File: src/rtl/pipe_stage_buf_pkg.sv
// Shared types for the inter-stage pipeline buffer.
//   ExceptPack    : exception sideband travelling with each pipeline entry
//   EXCEPT_NONE   : sideband value for "no exception" (reset value)
//   occ_e         : occupancy encoding reported by the buffer
//   ExeMemPayload : example packed stage payload (EXE/MEM) and its width
package pipe_stage_buf_pkg;

   typedef struct packed {
      logic        except;
      logic [31:0] epc;
      logic [4:0]  ecause;
      logic [31:0] etval;
   } ExceptPack;

   localparam ExceptPack EXCEPT_NONE = '{except: 1'b0, epc: 32'd0, ecause: 5'd0, etval: 32'd0};

   typedef enum logic [1:0] {
      OCC_EMPTY = 2'd0,
      OCC_ONE   = 2'd1,
      OCC_TWO   = 2'd2
   } occ_e;

   typedef struct packed {
      logic [31:0] pc;
      logic [31:0] inst;
      logic [63:0] alu_result;
      logic [63:0] store_data;
      logic [63:0] csr_wdata;
   } ExeMemPayload;

   localparam int EXE_MEM_W = $bits(ExeMemPayload);

endpackage

File: src/rtl/pipe_entry_reg.sv
// One storage slot of the pipeline buffer: a {valid, data, exception} register.
//   clk, rst (async, active-low)
//   load       : capture load_data/load_exc and mark the slot valid
//   clear      : mark the slot empty (payload is left untouched); wins over load
//   load_data  : payload to capture
//   load_exc   : exception sideband to capture
//   valid/data/exc : current slot contents
module pipe_entry_reg
   import pipe_stage_buf_pkg::*;
#(
   parameter int DATA_W = EXE_MEM_W
) (
   input  logic              clk,
   input  logic              rst,
   input  logic              load,
   input  logic              clear,
   input  logic [DATA_W-1:0] load_data,
   input  ExceptPack         load_exc,
   output logic              valid,
   output logic [DATA_W-1:0] data,
   output ExceptPack         exc
);

   always_ff @(posedge clk or negedge rst) begin
      if (!rst) begin
         valid <= 1'b0;
         data  <= '0;
         exc   <= EXCEPT_NONE;
      end else if (clear) begin
         valid <= 1'b0;
      end else if (load) begin
         valid <= 1'b1;
         data  <= load_data;
         exc   <= load_exc;
      end
   end

endmodule

File: src/rtl/pipe_stage_buf.sv
// Generic inter-stage pipeline register with valid/ready handshake, optional
// 2-entry skid buffer, flush and an exception fence.
//   clk, rst (async, active-low), flush (sync kill of all held entries)
//   in_valid / in_ready / in_data / in_except     : upstream side
//   out_valid / out_ready / out_data / out_except : downstream side (head entry)
//   occupancy : number of entries held (0, 1, 2)
// SKID_EN=1 gives a registered in_ready (no combinational path from out_ready);
// SKID_EN=0 uses a single slot with in_ready depending on out_ready.
// EXC_FENCE=1 stops intake behind an excepting entry until it leaves.
module pipe_stage_buf
   import pipe_stage_buf_pkg::*;
#(
   parameter int DATA_W    = EXE_MEM_W,
   parameter bit SKID_EN   = 1'b1,
   parameter bit EXC_FENCE = 1'b1
) (
   input  logic              clk,
   input  logic              rst,
   input  logic              flush,
   input  logic              in_valid,
   output logic              in_ready,
   input  logic [DATA_W-1:0] in_data,
   input  ExceptPack         in_except,
   output logic              out_valid,
   input  logic              out_ready,
   output logic [DATA_W-1:0] out_data,
   output ExceptPack         out_except,
   output logic [1:0]        occupancy
);

   logic              main_v;
   logic              skid_v;
   logic [DATA_W-1:0] skid_data;
   ExceptPack         skid_exc;
   logic              fence;
   logic              in_fire;
   logic              out_fire;
   logic              main_load_in;
   logic              main_load_skid;
   logic              main_load;
   logic              main_clear;
   logic              skid_load;
   logic              skid_clear;
   logic [DATA_W-1:0] main_next_data;
   ExceptPack         main_next_exc;
   occ_e              occ;

   assign out_valid = main_v;
   assign in_fire   = in_valid & in_ready;
   assign out_fire  = main_v & out_ready;

   generate
      if (SKID_EN) begin : g_ready_reg
         // Only registered terms: the skid slot absorbs the cycle of latency.
         assign in_ready = rst & ~skid_v & ~fence;
      end else begin : g_ready_comb
         assign in_ready = rst & ~fence & (~main_v | out_ready);
      end
   endgenerate

   // Main refills from the skid slot when it holds something, otherwise
   // from the input when main is (or is becoming) free.
   assign main_load_in   = in_fire & (~main_v | out_fire);
   assign main_load_skid = out_fire & skid_v;
   assign main_load      = ~flush & (main_load_in | main_load_skid);
   assign main_clear     = flush | (out_fire & ~main_load_in & ~main_load_skid);
   assign main_next_data = main_load_skid ? skid_data : in_data;
   assign main_next_exc  = main_load_skid ? skid_exc : in_except;

   // Overflow goes to skid only when main stays occupied this edge.
   assign skid_load  = ~flush & in_fire & main_v & ~out_fire;
   assign skid_clear = flush | main_load_skid;

   pipe_entry_reg #(.DATA_W(DATA_W)) u_main (
      .clk       (clk),
      .rst       (rst),
      .load      (main_load),
      .clear     (main_clear),
      .load_data (main_next_data),
      .load_exc  (main_next_exc),
      .valid     (main_v),
      .data      (out_data),
      .exc       (out_except)
   );

   generate
      if (SKID_EN) begin : g_skid
         pipe_entry_reg #(.DATA_W(DATA_W)) u_skid (
            .clk       (clk),
            .rst       (rst),
            .load      (skid_load),
            .clear     (skid_clear),
            .load_data (in_data),
            .load_exc  (in_except),
            .valid     (skid_v),
            .data      (skid_data),
            .exc       (skid_exc)
         );
      end else begin : g_no_skid
         assign skid_v    = 1'b0;
         assign skid_data = '0;
         assign skid_exc  = EXCEPT_NONE;
      end
   endgenerate

   // The fence blocks intake, so the excepting entry is always the youngest
   // held entry; the next out_fire of an excepting head is therefore that entry.
   generate
      if (EXC_FENCE) begin : g_fence
         always_ff @(posedge clk or negedge rst) begin
            if (!rst) begin
               fence <= 1'b0;
            end else if (flush) begin
               fence <= 1'b0;
            end else if (in_fire & in_except.except) begin
               fence <= 1'b1;
            end else if (out_fire & out_except.except) begin
               fence <= 1'b0;
            end
         end
      end else begin : g_no_fence
         assign fence = 1'b0;
      end
   endgenerate

   always_comb begin
      occ = OCC_EMPTY;
      if (skid_v) begin
         occ = OCC_TWO;
      end else if (main_v) begin
         occ = OCC_ONE;
      end
   end

   assign occupancy = occ;

endmodule
File: config.mk
export PLATFORM = ihp-sg13g2
export DESIGN_NAME = pipe_stage_buf
export DESIGN_NICKNAME = d
export VERILOG_FILES = /design/src/rtl/pipe_stage_buf_pkg.sv /design/src/rtl/pipe_entry_reg.sv /design/src/rtl/pipe_stage_buf.sv
export SDC_FILE = /design/constraint.sdc
export NUM_CORES = 1
export LEC_CHECK = 0
export BUFFER_PORTS_ARGS = -buffer_cell sg13g2_buf_4
export CAP_MARGIN = 20
export CORE_MARGIN = 20
export CORE_UTILIZATION = 44
export DETAILED_ROUTE_END_ITERATION = 7
export HOLD_SLACK_MARGIN = 0.02
export PLACE_DENSITY = 0.67
export SYNTH_ARGS = -nofsm -noshare
export SYNTH_HDL_FRONTEND = slang
export SYNTH_SLANG_ARGS = --single-unit
File: constraint.sdc
create_clock -name clk -period 2.5 [get_ports clk]
set_input_delay 0.375 -clock clk [delete_from_list [all_inputs] [get_ports clk]]
set_output_delay 0.375 -clock clk [all_outputs]
set_load 0.02 [all_outputs]
==> summary.txt, run 1 <==
Run status
  – Status: complete, but fails checks
  – Failing checks: fanout limit

Placed design
  – Input/output buffers: 660
  – Placed Instances: 3368
  – Post-DP HPWL: 104000 um
  – Final GP Congestion: 0.615

Yosys
  – Top cell type's share of synthesized area: 60.8%
  – Syn_area_per_cell: 21.2 um^2
  – Yosys top cell by area: dfrbpq_1
  – Seq cells post-synth: 655
  – Netlist cell types: 22
  – Seq/Total Area, Yosys: 60.8%
  – Yosys warns: 1
  – Mapped Cells: 2496
  – Syn Nets: 2827
  – Synth top area cells: dfrbpq_1 (61%), mux2_1 (11%), a22oi_1 (6.7%)
  – Mapped cell area: 52800 um^2

Cells and area
  – NumNets Final: 3800
  – Non-Filler Instances: 3482
  – Fillers: 5874
  – N_diodes: 0
  – Share of post-route cells with drive strength above 1: 23.1%
  – Syn-to-layout area delta: 27.3%

Clock tree
  – Post-cts resize count: 0
  – CTS Buf Count: 99
  – CTS Hold Bufs: 0
  – H-tree depth: 4
  – Clock-pin slew on the worst setup and hold paths: 0.02 ns
  – Clock sinks: 655
  – Bufs on Longest Clock Path: 3
  – Skew-Pair Late Insertion Delay: 0.36 ns
  – Post-CTS Setup Inserts: 0
  – Root Driver: buf_16
  – CTS tree: built

Setup path
  – Crit path required time: 2.72 ns
  – Worst Setup Path Type: flop to flop
  – Startpoint types: flop
  – Crit end category: flop
  – CP max FO: 8
  – Worst Path Arrival: 2.32 ns

Routing
  – Final wirelength: 127000 um
  – Wire length per cell: 36.4 um
  – Antenna Nets Post-Route: 0
  – Vias post-DR: 21700
  – Vias per cell: 6.24
  – Starting DRT DRC Count: 1070
  – DRC Markers: 0
  – Pre-antenna DRT Iters: 4

Die
  – Row Count: 90
  – Die height: 386 um
  – DIE AREA: 149000 um^2
  – Tapcell Cnt: 0
  – Horiz. Die Dim: 386 um
  – CORE AREA: 118000 um^2
  – Initial Utilization: 44.9%
  – # IOs: 661

Pwr
  – Sw frac: 19.1%
  – Pwr/cell area: 466 nW/um^2
  – Reported net switching power: 5.97 mW
  – Int Pwr: 25.3 mW
  – Comb power frac: 14.0%
  – VDD IR max: 7.29 mV
  – Sequential Power Share: 55.0%
  – Clk network pwr share: 31.1%
  – P_leak: 3740 nW

GRT
  – First-pass GRT wire length: 185000 um
  – Antenna violations before repair: 0
  – Via count of the first global-routing pass: 23600
  – GRT overflow: 0
  – Largest net degree at the start of global routing: 17
  – GRT Total Usage: 10.7%

Timing
  – FMAX: 477 MHz
  – Endpoints failing setup: 0
  – Final clock skew: 0.0316 ns
  – Period utilization: 83.8%
  – Min cycle time layout: 2.09 ns
  – Setup_tns: 0 ns
  – Final Max Tran Viols: 0
  – RSZ-0062 raised after global routing: false
  – Slew @ Worst Pin: 0.325 ns
  – Max_slew headroom: 87.1%
  – Pins over their fanout limit: 1
  – Final Hold Fails: 0

Job
  – Max-cap violations: 0

Hold path
  – Min-Delay Path Class: input port to flop
## per-layer routing
| layer | wire length [um] | part of all wire, % | track usage [%] | vias to the layer above |
|---|---|---|---|---|
| Metal5 | 252 | 0.20 | 0.0661 | - |
| Metal4 | 2230 | 1.8 | 0.101 | 8 |
| Metal3 | 60900 | 48 | 18.6 | 375 |
| Metal2 | 63300 | 50 | 24.6 | 10400 |
| Metal1 | - | - | - | 11000 |
## synthesized netlist by cell type (all sizes together)
| master | instances |
|---|---|
| dfrbpq | 655 |
| inv | 329 |
| o21ai | 328 |
| a22oi | 327 |
| nand2b | 327 |
| mux2 | 326 |
| buf | 191 |
| a21oi | 2 |
| nor2 | 2 |
| nor3 | 2 |
| or3 | 2 |
| a221oi | 1 |
| and3 | 1 |
| nand2 | 1 |
| nand3 | 1 |
| nor2b | 1 |
## worst max-delay path, stage by stage (launching register included)
cell and delay, ns:
dfrbpq_1 0.32, nand2b_2 0.19, or3_1 0.30, buf_8 0.18
buf_4 0.13, buf_4 0.10, buf_1 0.15, buf_1 0.21
buf_1 0.21, o21ai_1 0.10, a22oi_1 0.09
## layout make-up
class	instances	area [um^2]	area share, %
Timing Repair Buffer	1063	12700	18.8
Sequential cell	655	32100	47.7
Clock inverter	1	5.44	0.00809
Multi-Input combinational cell	1321	15600	23.2
Inverter	329	1790	2.66
Clock buffer	113	5130	7.62
## registers in the layout, summed over array words and instances, names as in the netlist
register             cells
u_main.exc              70
u_main.data            256
fence                    1
g_skid.u_skid.exc       70
g_skid.u_skid.data     256
g_skid.u_skid.valid      1
u_main.valid             1
## cells in the final DEF (no fill, tap or decap)
cell / synthesis / layout
buf_8: 26 / 5
nand3_1: 1 / 1
or3_1: 2 / 2
nor2_1: 2 / 2
inv_1: 329 / 330
a22oi_1: 327 / 327
a21oi_2: 1 / 1
dfrbpq_1: 655 / 655
a21oi_1: 1 / 1
o21ai_1: 328 / 328
buf_4: 29 / 668
nor2b_1: 1 / 1
a221oi_1: 1 / 1
buf_2: 69 / 16
nand2b_1: 326 / 326
mux2_1: 326 / 326
nand2_1: 1 / 1
nor3_2: 2 / 2
and3_1: 1 / 1
nand2b_2: 1 / 1
buf_16: 32 / 113
buf_1: 35 / 374
## kinds of logic after synthesis
| kind of cell | synth area share [%] |
|---|---|
| AO/OA/AOI/OAI | 12.4 |
| buffers and inverters | 9.77 |
| flip-flops | 60.8 |
| multiplexers | 11.2 |
| AND/OR/NAND/NOR | 5.84 |
## path summary, 6_finish.rpt
check | to | start | slack (ns) | cells after the start
worst min register to register | u_main.data[193] | u_main.data[193] | 0.30 | 2
max in group asynchronous | u_main.data[80] | rst | 1.01 | 6
min in group asynchronous | u_main.data[16] | rst | 0.38 | 2
worst min-delay path | u_main.valid | flush | 0.19 | 2
worst max register to register | u_main.data[152] | g_skid.u_skid.valid | 0.41 | 10
worst max-delay path | u_main.data[152] | g_skid.u_skid.valid | 0.41 | 10
## metrics by stage
| stage | utilization [%] | hold slack (ns) | area [um^2] | setup slack [ns] | total power [mW] |
|---|---|---|---|---|---|
| 5_1_grt | 57.1 | 0.0683 | 67300 | 0.251 | 32.2 |
| 4_1_cts | 57.1 | 0.115 | 67300 | 0.270 | 31.4 |
| 6_report | 57.1 | 0.194 | 67300 | 0.406 | 31.3 |
| 2_1_floorplan | - | 0.297 | 52800 | 1.23 | 19.1 |
| 3_5_place_dp | 52.8 | 0.291 | 62100 | 0.239 | 21.7 |
| 3_3_place_gp | 52.7 | 0.290 | 62100 | 0.555 | 21.6 |
## power groups by stage
stage	Sequential, mW	Combinational, mW	Clock [mW]
2_1_floorplan	17.6	1.47	0
3_3_place_gp	17.3	4.32	0
3_5_place_dp	17.3	4.39	0
4_1_cts	17.2	4.40	9.79
5_1_grt	17.3	4.67	10.2
6_report	17.2	4.38	9.72
Note: power is estimated with default switching activity, not from simulation.
==> run 2: changes to the inputs <==
ABC_AREA = 1   (was not set)
PLACE_DENSITY = 0.68   (was 0.67)
clock period = 1.8 ns   (was 2.5 ns; I/O delays follow)
==> run 2 against run 1 <==
The flow still finishes with violations (fanout limit). Register-to-register slack worse by 0.20 ns. Combinational power is 32% higher. Core utilization is 0.30 points lower.
==> summary.txt, run 2 <==
Die
  – Tapcell Cnt: 0 (unchanged)
  – # IOs: 661 (unchanged)
  – Horiz. Die Dim: 404 um (+4.5%)
  – DIE AREA: 163000 um^2 (+9.2%)
  – Row Count: 95 (+5.6%)
  – Die height: 404 um (+4.5%)
  – CORE AREA: 130000 um^2 (+11%)
  – Initial Utilization: 44.6% (-0.23 points)

Yosys
  – Top cell type's share of synthesized area: 55.1% (-5.7 points)
  – Mapped cell area: 58200 um^2 (+10%)
  – Mapped Cells: 3873 (+55%)
  – Seq/Total Area, Yosys: 55.1% (-5.7 points)
  – Synth top area cells: dfrbpq_1 (55%), nand2_1 (24%), nand3_1 (5.1%)
  – Syn Nets: 4204 (+49%)
  – Syn_area_per_cell: 15.0 um^2 (-29%)
  – Yosys top cell by area: dfrbpq_1
  – Yosys warns: 1 (unchanged)
  – Seq cells post-synth: 655 (unchanged)
  – Netlist cell types: 19 (-14%)
  – Count leader, synth: nand2_1
  – Commonest cells in the netlist: nand2_1 (1948), dfrbpq_1 (655), inv_1 (329)
  – Most used DFF post-synth: dfrbpq_1

Pwr
  – Pwr/cell area: 587 nW/um^2 (+26%)
  – P_leak: 4060 nW (+8.6%)
  – VDD IR max: 40.6 mV (+460%)
  – Total Power: 43.6 mW (+39%)

Run status
  – Status: complete, but fails checks
  – Failing checks: fanout limit

Timing
  – Endpoints failing setup: 0 (unchanged)
  – Min setup slack post-route: 0.207 ns (-0.198 ns)
  – Setup_tns: 0 ns (unchanged)
  – RSZ-0062 raised after global routing: false
  – FMAX: 628 MHz (+31%)
  – Pins over their fanout limit: 1 (unchanged)
  – Final Max Tran Viols: 0 (unchanged)
  – Min cycle time layout: 1.59 ns (-0.502 ns)
  – Final clock skew: 0.0133 ns (-0.0182 ns)
  – Final Hold Fails: 0 (unchanged)
  – Max_slew headroom: 87.5% (+0.45 points)
  – Hold WS: 0.0786 ns (-0.115 ns)
  – Period utilization: 88.5% (+4.7 points)
  – Slew @ Worst Pin: 0.313 ns (-0.0112 ns)

Setup path
  – R2R depth: 9 (-1)
  – Reg2reg setup slack: 0.21 ns (-0.20 ns)
  – Reg2reg start: u_main.valid
  – Reg2reg end: u_main.exc[61]
  – CP max FO: 8 (unchanged)
  – Crit. Startpoint: u_main.valid
  – Crit end category: flop
  – Startpoint types: flop
  – Crit path required time: 2.02 ns (-0.70 ns)
  – Worst Path Arrival: 1.82 ns (-0.50 ns)
  – Crit path to: u_main.exc[61]
  – Worst Setup Path Type: flop to flop

Hold path
  – HP Start: flush
  – Min-Delay Path Class: input port to flop

Placed design
  – Place WS: 0.0689 ns (-0.170 ns)
  – Input/output buffers: 660 (unchanged)
  – Placed Instances: 4819 (+43%)
  – Post-DP HPWL: 115000 um (+10%)
  – Final GP Congestion: 0.608 (-1.2%)

GRT
  – Via count of the first global-routing pass: 28500 (+21%)
  – Largest net degree at the start of global routing: 17 (unchanged)
  – First-pass GRT wire length: 210000 um (+13%)
  – Antenna violations before repair: 0 (unchanged)
  – GRT Total Usage: 11.0% (+0.27 points)
  – GRT overflow: 0 (unchanged)

Cells and area
  – N_diodes: 0 (unchanged)
  – Non-Filler Instances: 4979 (+43%)
  – Share of post-route cells with drive strength above 1: 17.6% (-5.6 points)
  – Most frequent cells in the layout: nand2_1 (1948), buf_4 (670), dfrbpq_1 (655)
  – Top Registers: g_skid.u_skid.data: 256 flops, u_main.data: 256 flops
  – NumNets Final: 5297 (+39%)
  – Syn-to-layout area delta: 27.3% (about the same)
  – Most common cell after layout, fill and taps aside: nand2_1

Clock tree
  – Post-cts resize count: 0 (unchanged)
  – Bufs on Longest Clock Path: 3 (unchanged)
  – H-tree depth: 4 (unchanged)
  – CTS Buf Count: 99 (unchanged)
  – Clock sinks: 655 (unchanged)
  – Root Driver: buf_16
  – Post-CTS Setup Inserts: 0 (unchanged)
  – CTS Hold Bufs: 33 (+33)
  – Clock-pin slew on the worst setup and hold paths: 0.02 ns (about the same)
  – CTS tree: built
  – Skew-Pair Late Insertion Delay: 0.35 ns (about the same)

Routing
  – Wire length per cell: 28.2 um (-22%)
  – Final wirelength: 141000 um (+11%)
  – Antenna Nets Post-Route: 0 (unchanged)
  – Vias per cell: 5.59 (-10%)
  – Pre-antenna DRT Iters: 5 (+1)
  – Starting DRT DRC Count: 1426 (+33%)
  – DRC Markers: 0 (unchanged)
  – Vias post-DR: 27800 (+28%)

Job
  – Max-cap violations: 0 (unchanged)
[run 2: cell type report]
cell class | count | area, um^2
clock buffer | 113 | 5130
clock inverter | 1 | 5.44
fill | 7055 | 56300
inverter | 332 | 1820
multi-input combinational | 2626 | 20300
sequential | 655 | 32100
timing repair buffer | 1252 | 14800
[run 2: worst min path at each step]
stage,endpoint,depth (start not counted)
after floorplan,g_skid.u_skid.data[100],2
after global placement,g_skid.u_skid.data[125],2
after CTS,g_skid.u_skid.exc[35],3
final,fence,2
after detailed placement,g_skid.u_skid.data[61],2
after global routing,g_skid.u_skid.data[7],3
[run 2: per-stage QoR]
stage	cell area [um^2]	utilization, %
floorplan	58200	-
global placement	68300	52.3
detailed placement	68300	52.3
CTS	73900	56.7
global route	74100	56.8
finish	74100	56.8
[run 2: worst max-delay path, cell delays in order, from the launching register on]
cell      delay (ns)
dfrbpq_1        0.24
nand3_1         0.31
buf_2           0.24
buf_1           0.20
buf_1           0.14
buf_1           0.14
nand2_1         0.05
nand2_1         0.06
nand3_1         0.06
nand2_1         0.05
[run 2: kinds of logic after synthesis]
family	after synthesis	synth area share (%)
AOI/OAI and AO/OA	330	5.15
DFF	655	55.1
buffers and inverters	592	10.0
and+or+nand+nor	2296	29.7
[run 2: metal layers]
metal	wire length, um	global-route usage, %
Metal3	62400	17.7
Metal4	3680	0.174
Metal2	74500	27.0
Metal5	0	0
[run 2: where the power goes]
| part | switching (mW) | internal (mW) |
|---|---|---|
| Combinational | 2.99 | 2.80 |
| Clock | 4.45 | 9.10 |
| Sequential | 1.05 | 23.2 |
==> run 3: changes to the inputs <==
PLACE_DENSITY = 0.66   (was 0.68)
RECOVER_POWER = 25   (was not set)
clock period = 1.5 ns   (was 1.8 ns; I/O delays follow)
==> run 3 against run 2 <==
The run still ends with fanout limit unresolved. Setup slack got worse by 0.12 ns. Critical path depth is 3 lower. Core utilization increased by 3.0 points. Power increased by 21%. Die area did not move. Non-clock buffer count is 222 higher. Hold slack got worse by 0.010 ns. Design area up 5.3%. Cell count up 4.5%. Critical path type is now input port to async pin. Critical endpoint is now g_skid.u_skid.data[123]. Largest power group unchanged.
==> summary.txt, run 3 (synthesis gave the netlist of run 2 again) <==
Run status
  – Status: complete, but fails checks
  – Failing checks: fanout limit

Setup path
  – Crit end category: async pin
  – Worst Path Arrival: 1.57 ns (-0.25 ns)
  – Crit path required time: 1.66 ns (-0.36 ns)
  – CP max FO: 8 (unchanged)
  – R2R depth: 8 (-1)
  – Worst Setup Path Type: input port to async pin
  – Startpoint types: input port

Placed design
  – Dpl cell area: 69200 um^2 (+1.4%)
  – Final GP Congestion: 0.611 (+0.54%)
  – Input/output buffers: 660 (unchanged)
  – Post-DP HPWL: 115000 um (+0.30%)

Routing
  – Metal2 Wirelength: 77200 um (+3.6%)
  – DR WL Metal3: 62500 um (+0.11%)
  – Wire length per cell: 27.5 um (-2.5%)
  – Metal4 wire len: 3630 um (-1.6%)
  – Final wirelength: 143000 um (+1.9%)
  – DRC Markers: 0 (unchanged)
  – Starting DRT DRC Count: 1405 (-1.5%)
  – Antenna Nets Post-Route: 0 (unchanged)
  – Pre-antenna DRT Iters: 5 (unchanged)
  – Vias per cell: 5.49 (-1.8%)
  – Vias post-DR: 28600 (+2.5%)

GRT
  – Via count of the first global-routing pass: 29200 (+2.6%)
  – First-pass GRT wire length: 214000 um (+2.2%)
  – GRT Total Usage: 11.2% (+0.23 points)
  – GRT overflow: 0 (unchanged)
  – Largest net degree at the start of global routing: 17 (unchanged)
  – Antenna violations before repair: 0 (unchanged)

Cells and area
  – Syn-to-layout area delta: 34.1%
  – Final Cell Area: 78100 um^2 (+5.3%)
  – Most common cell after layout, fill and taps aside: nand2_1
  – NumNets Final: 5519 (+4.2%)
  – N_diodes: 0 (unchanged)
  – Top Registers: g_skid.u_skid.data: 256 flops, u_main.data: 256 flops
  – Share of post-route cells with drive strength above 1: 18.5% (+0.92 points)
  – Most frequent cells in the layout: nand2_1 (1948), buf_4 (700), dfrbpq_1 (655)

Die
  – Tapcell Cnt: 0 (unchanged)
  – Initial Utilization: 44.6% (unchanged)
  – # IOs: 661 (unchanged)
  – Die height: 404 um (unchanged)
  – Row Count: 95 (unchanged)
  – Horiz. Die Dim: 404 um (unchanged)
  – DIE AREA: 163000 um^2 (unchanged)
  – CORE AREA: 130000 um^2 (unchanged)

Pwr
  – Clk network pwr share: 30.9% (-0.2 points)
  – Pwr/cell area: 675 nW/um^2 (+15%)
  – Reported net switching power: 10.3 mW (+22%)
  – VDD IR max: 30.7 mV (-24%)
  – Total Power: 52.7 mW (+21%)
  – Int Pwr: 42.4 mW (+21%)
  – Comb power frac: 14.1% (+0.8 points)
  – Sequential Power Share: 55.0% (-0.6 points)
  – Sw frac: 19.6% (+0.11 points)
  – P_leak: 3900 nW (-3.9%)

Hold path
  – Min-Delay Path Class: input port to flop
  – WHS Path Cells: 3 (+1)

Timing
  – Final Max Tran Viols: 0 (unchanged)
  – Setup_tns: 0 ns (unchanged)
  – Min cycle time layout: 1.41 ns
  – Period utilization: 94.1%
  – Pins over their fanout limit: 1 (unchanged)
  – RSZ-0062 raised after global routing: false
  – Slew @ Worst Pin: 0.299 ns (-0.0145 ns)
  – Hold WS: 0.0682 ns (-0.0104 ns)
  – Endpoints failing setup: 0 (unchanged)
  – Final Hold Fails: 0 (unchanged)
  – Final clock skew: 0.00895 ns (-0.00440 ns)
  – Max_slew headroom: 88.1% (+0.58 points)
  – FMAX: 709 MHz

Clock tree
  – CTS Buf Count: 99 (unchanged)
  – Root Driver: buf_16
  – H-tree depth: 4 (unchanged)
  – Clock sinks: 655 (unchanged)
  – Clock-pin slew on the worst setup and hold paths: 0.02 ns (about the same)
  – Skew-Pair Late Insertion Delay: 0.35 ns (about the same)
  – CTS tree: built
  – Bufs on Longest Clock Path: 3 (unchanged)

Job
  – Max-cap violations: 0 (unchanged)
==> run 3: cell types whose count changed in the layout (fill, tap and decap cells not counted), sizes merged <==
| cell | change |
|---|---|
| dlygate4sd3 | +186 |
| buf | +36 |
==> run 3: power by group through the flow <==
stage	clock (mW)	sequential (mW)	combinational, mW
2_1_floorplan	0	29.8	2.12
3_3_place_gp	0	29.2	6.92
3_5_place_dp	0	29.2	7.03
4_1_cts	16.4	29.0	7.44
5_1_grt	17.1	29.2	8.04
6_report	16.3	29.0	7.41
==> run 3: cell type report <==
| type | instances | area, um^2 |
|---|---|---|
| multi-input combinational | 2626 | 20300 |
| fill | 6790 | 52400 |
| inverter | 332 | 1820 |
| sequential | 655 | 32100 |
| clock buffer | 113 | 5130 |
| clock inverter | 1 | 5.44 |
| timing repair buffer | 1474 | 18700 |
==> run 3: worst max-delay path, stage by stage <==
cell and delay [ns]:
buf_4 0.08, buf_1 0.20, buf_1 0.31, buf_1 0.27, buf_1 0.22, buf_1 0.26
==> run 3: routing by layer <==
layer	up-vias	share of wire (%)	GRT usage [%]
Metal5	-	0	0
Metal4	0	2.5	0.266
Metal1	15100	-	-
Metal2	13000	54	27.9
Metal3	450	44	17.7
==> run 3: path summary, 6_finish.rpt <==
path                                         startpoint                      end  slack [ns]
worst max-delay path                                rst  g_skid.u_skid.data[123]        0.09
worst min-delay path                         in_data[2]    g_skid.u_skid.data[2]        0.07
worst max register to register      g_skid.u_skid.valid         u_main.data[136]        0.11
worst min register to register  g_skid.u_skid.data[120]  g_skid.u_skid.data[120]        0.29
max in group clk                                  flush         u_main.data[136]        0.09
min in group asynchronous                           rst          u_main.data[78]        0.48
==> run 3: metrics by stage <==
step                std cells  utilization, %  setup WS (ns)
CTS                      5189            59.7         0.0369
detailed placement       4853            53.0        0.00560
finish                   5201            59.9         0.0892
global placement         4850            53.0         0.0739
floorplan                3873               -          0.328
global route             5201            59.9        0.00132
==> run 3: repair_timing <==
action                                  CTS  global route
setup buffers                             0             2
resized for setup                         0             1
endpoints found under the hold margin   221            10
hold buffers                            222            10
endpoints found under the setup margin    0             9
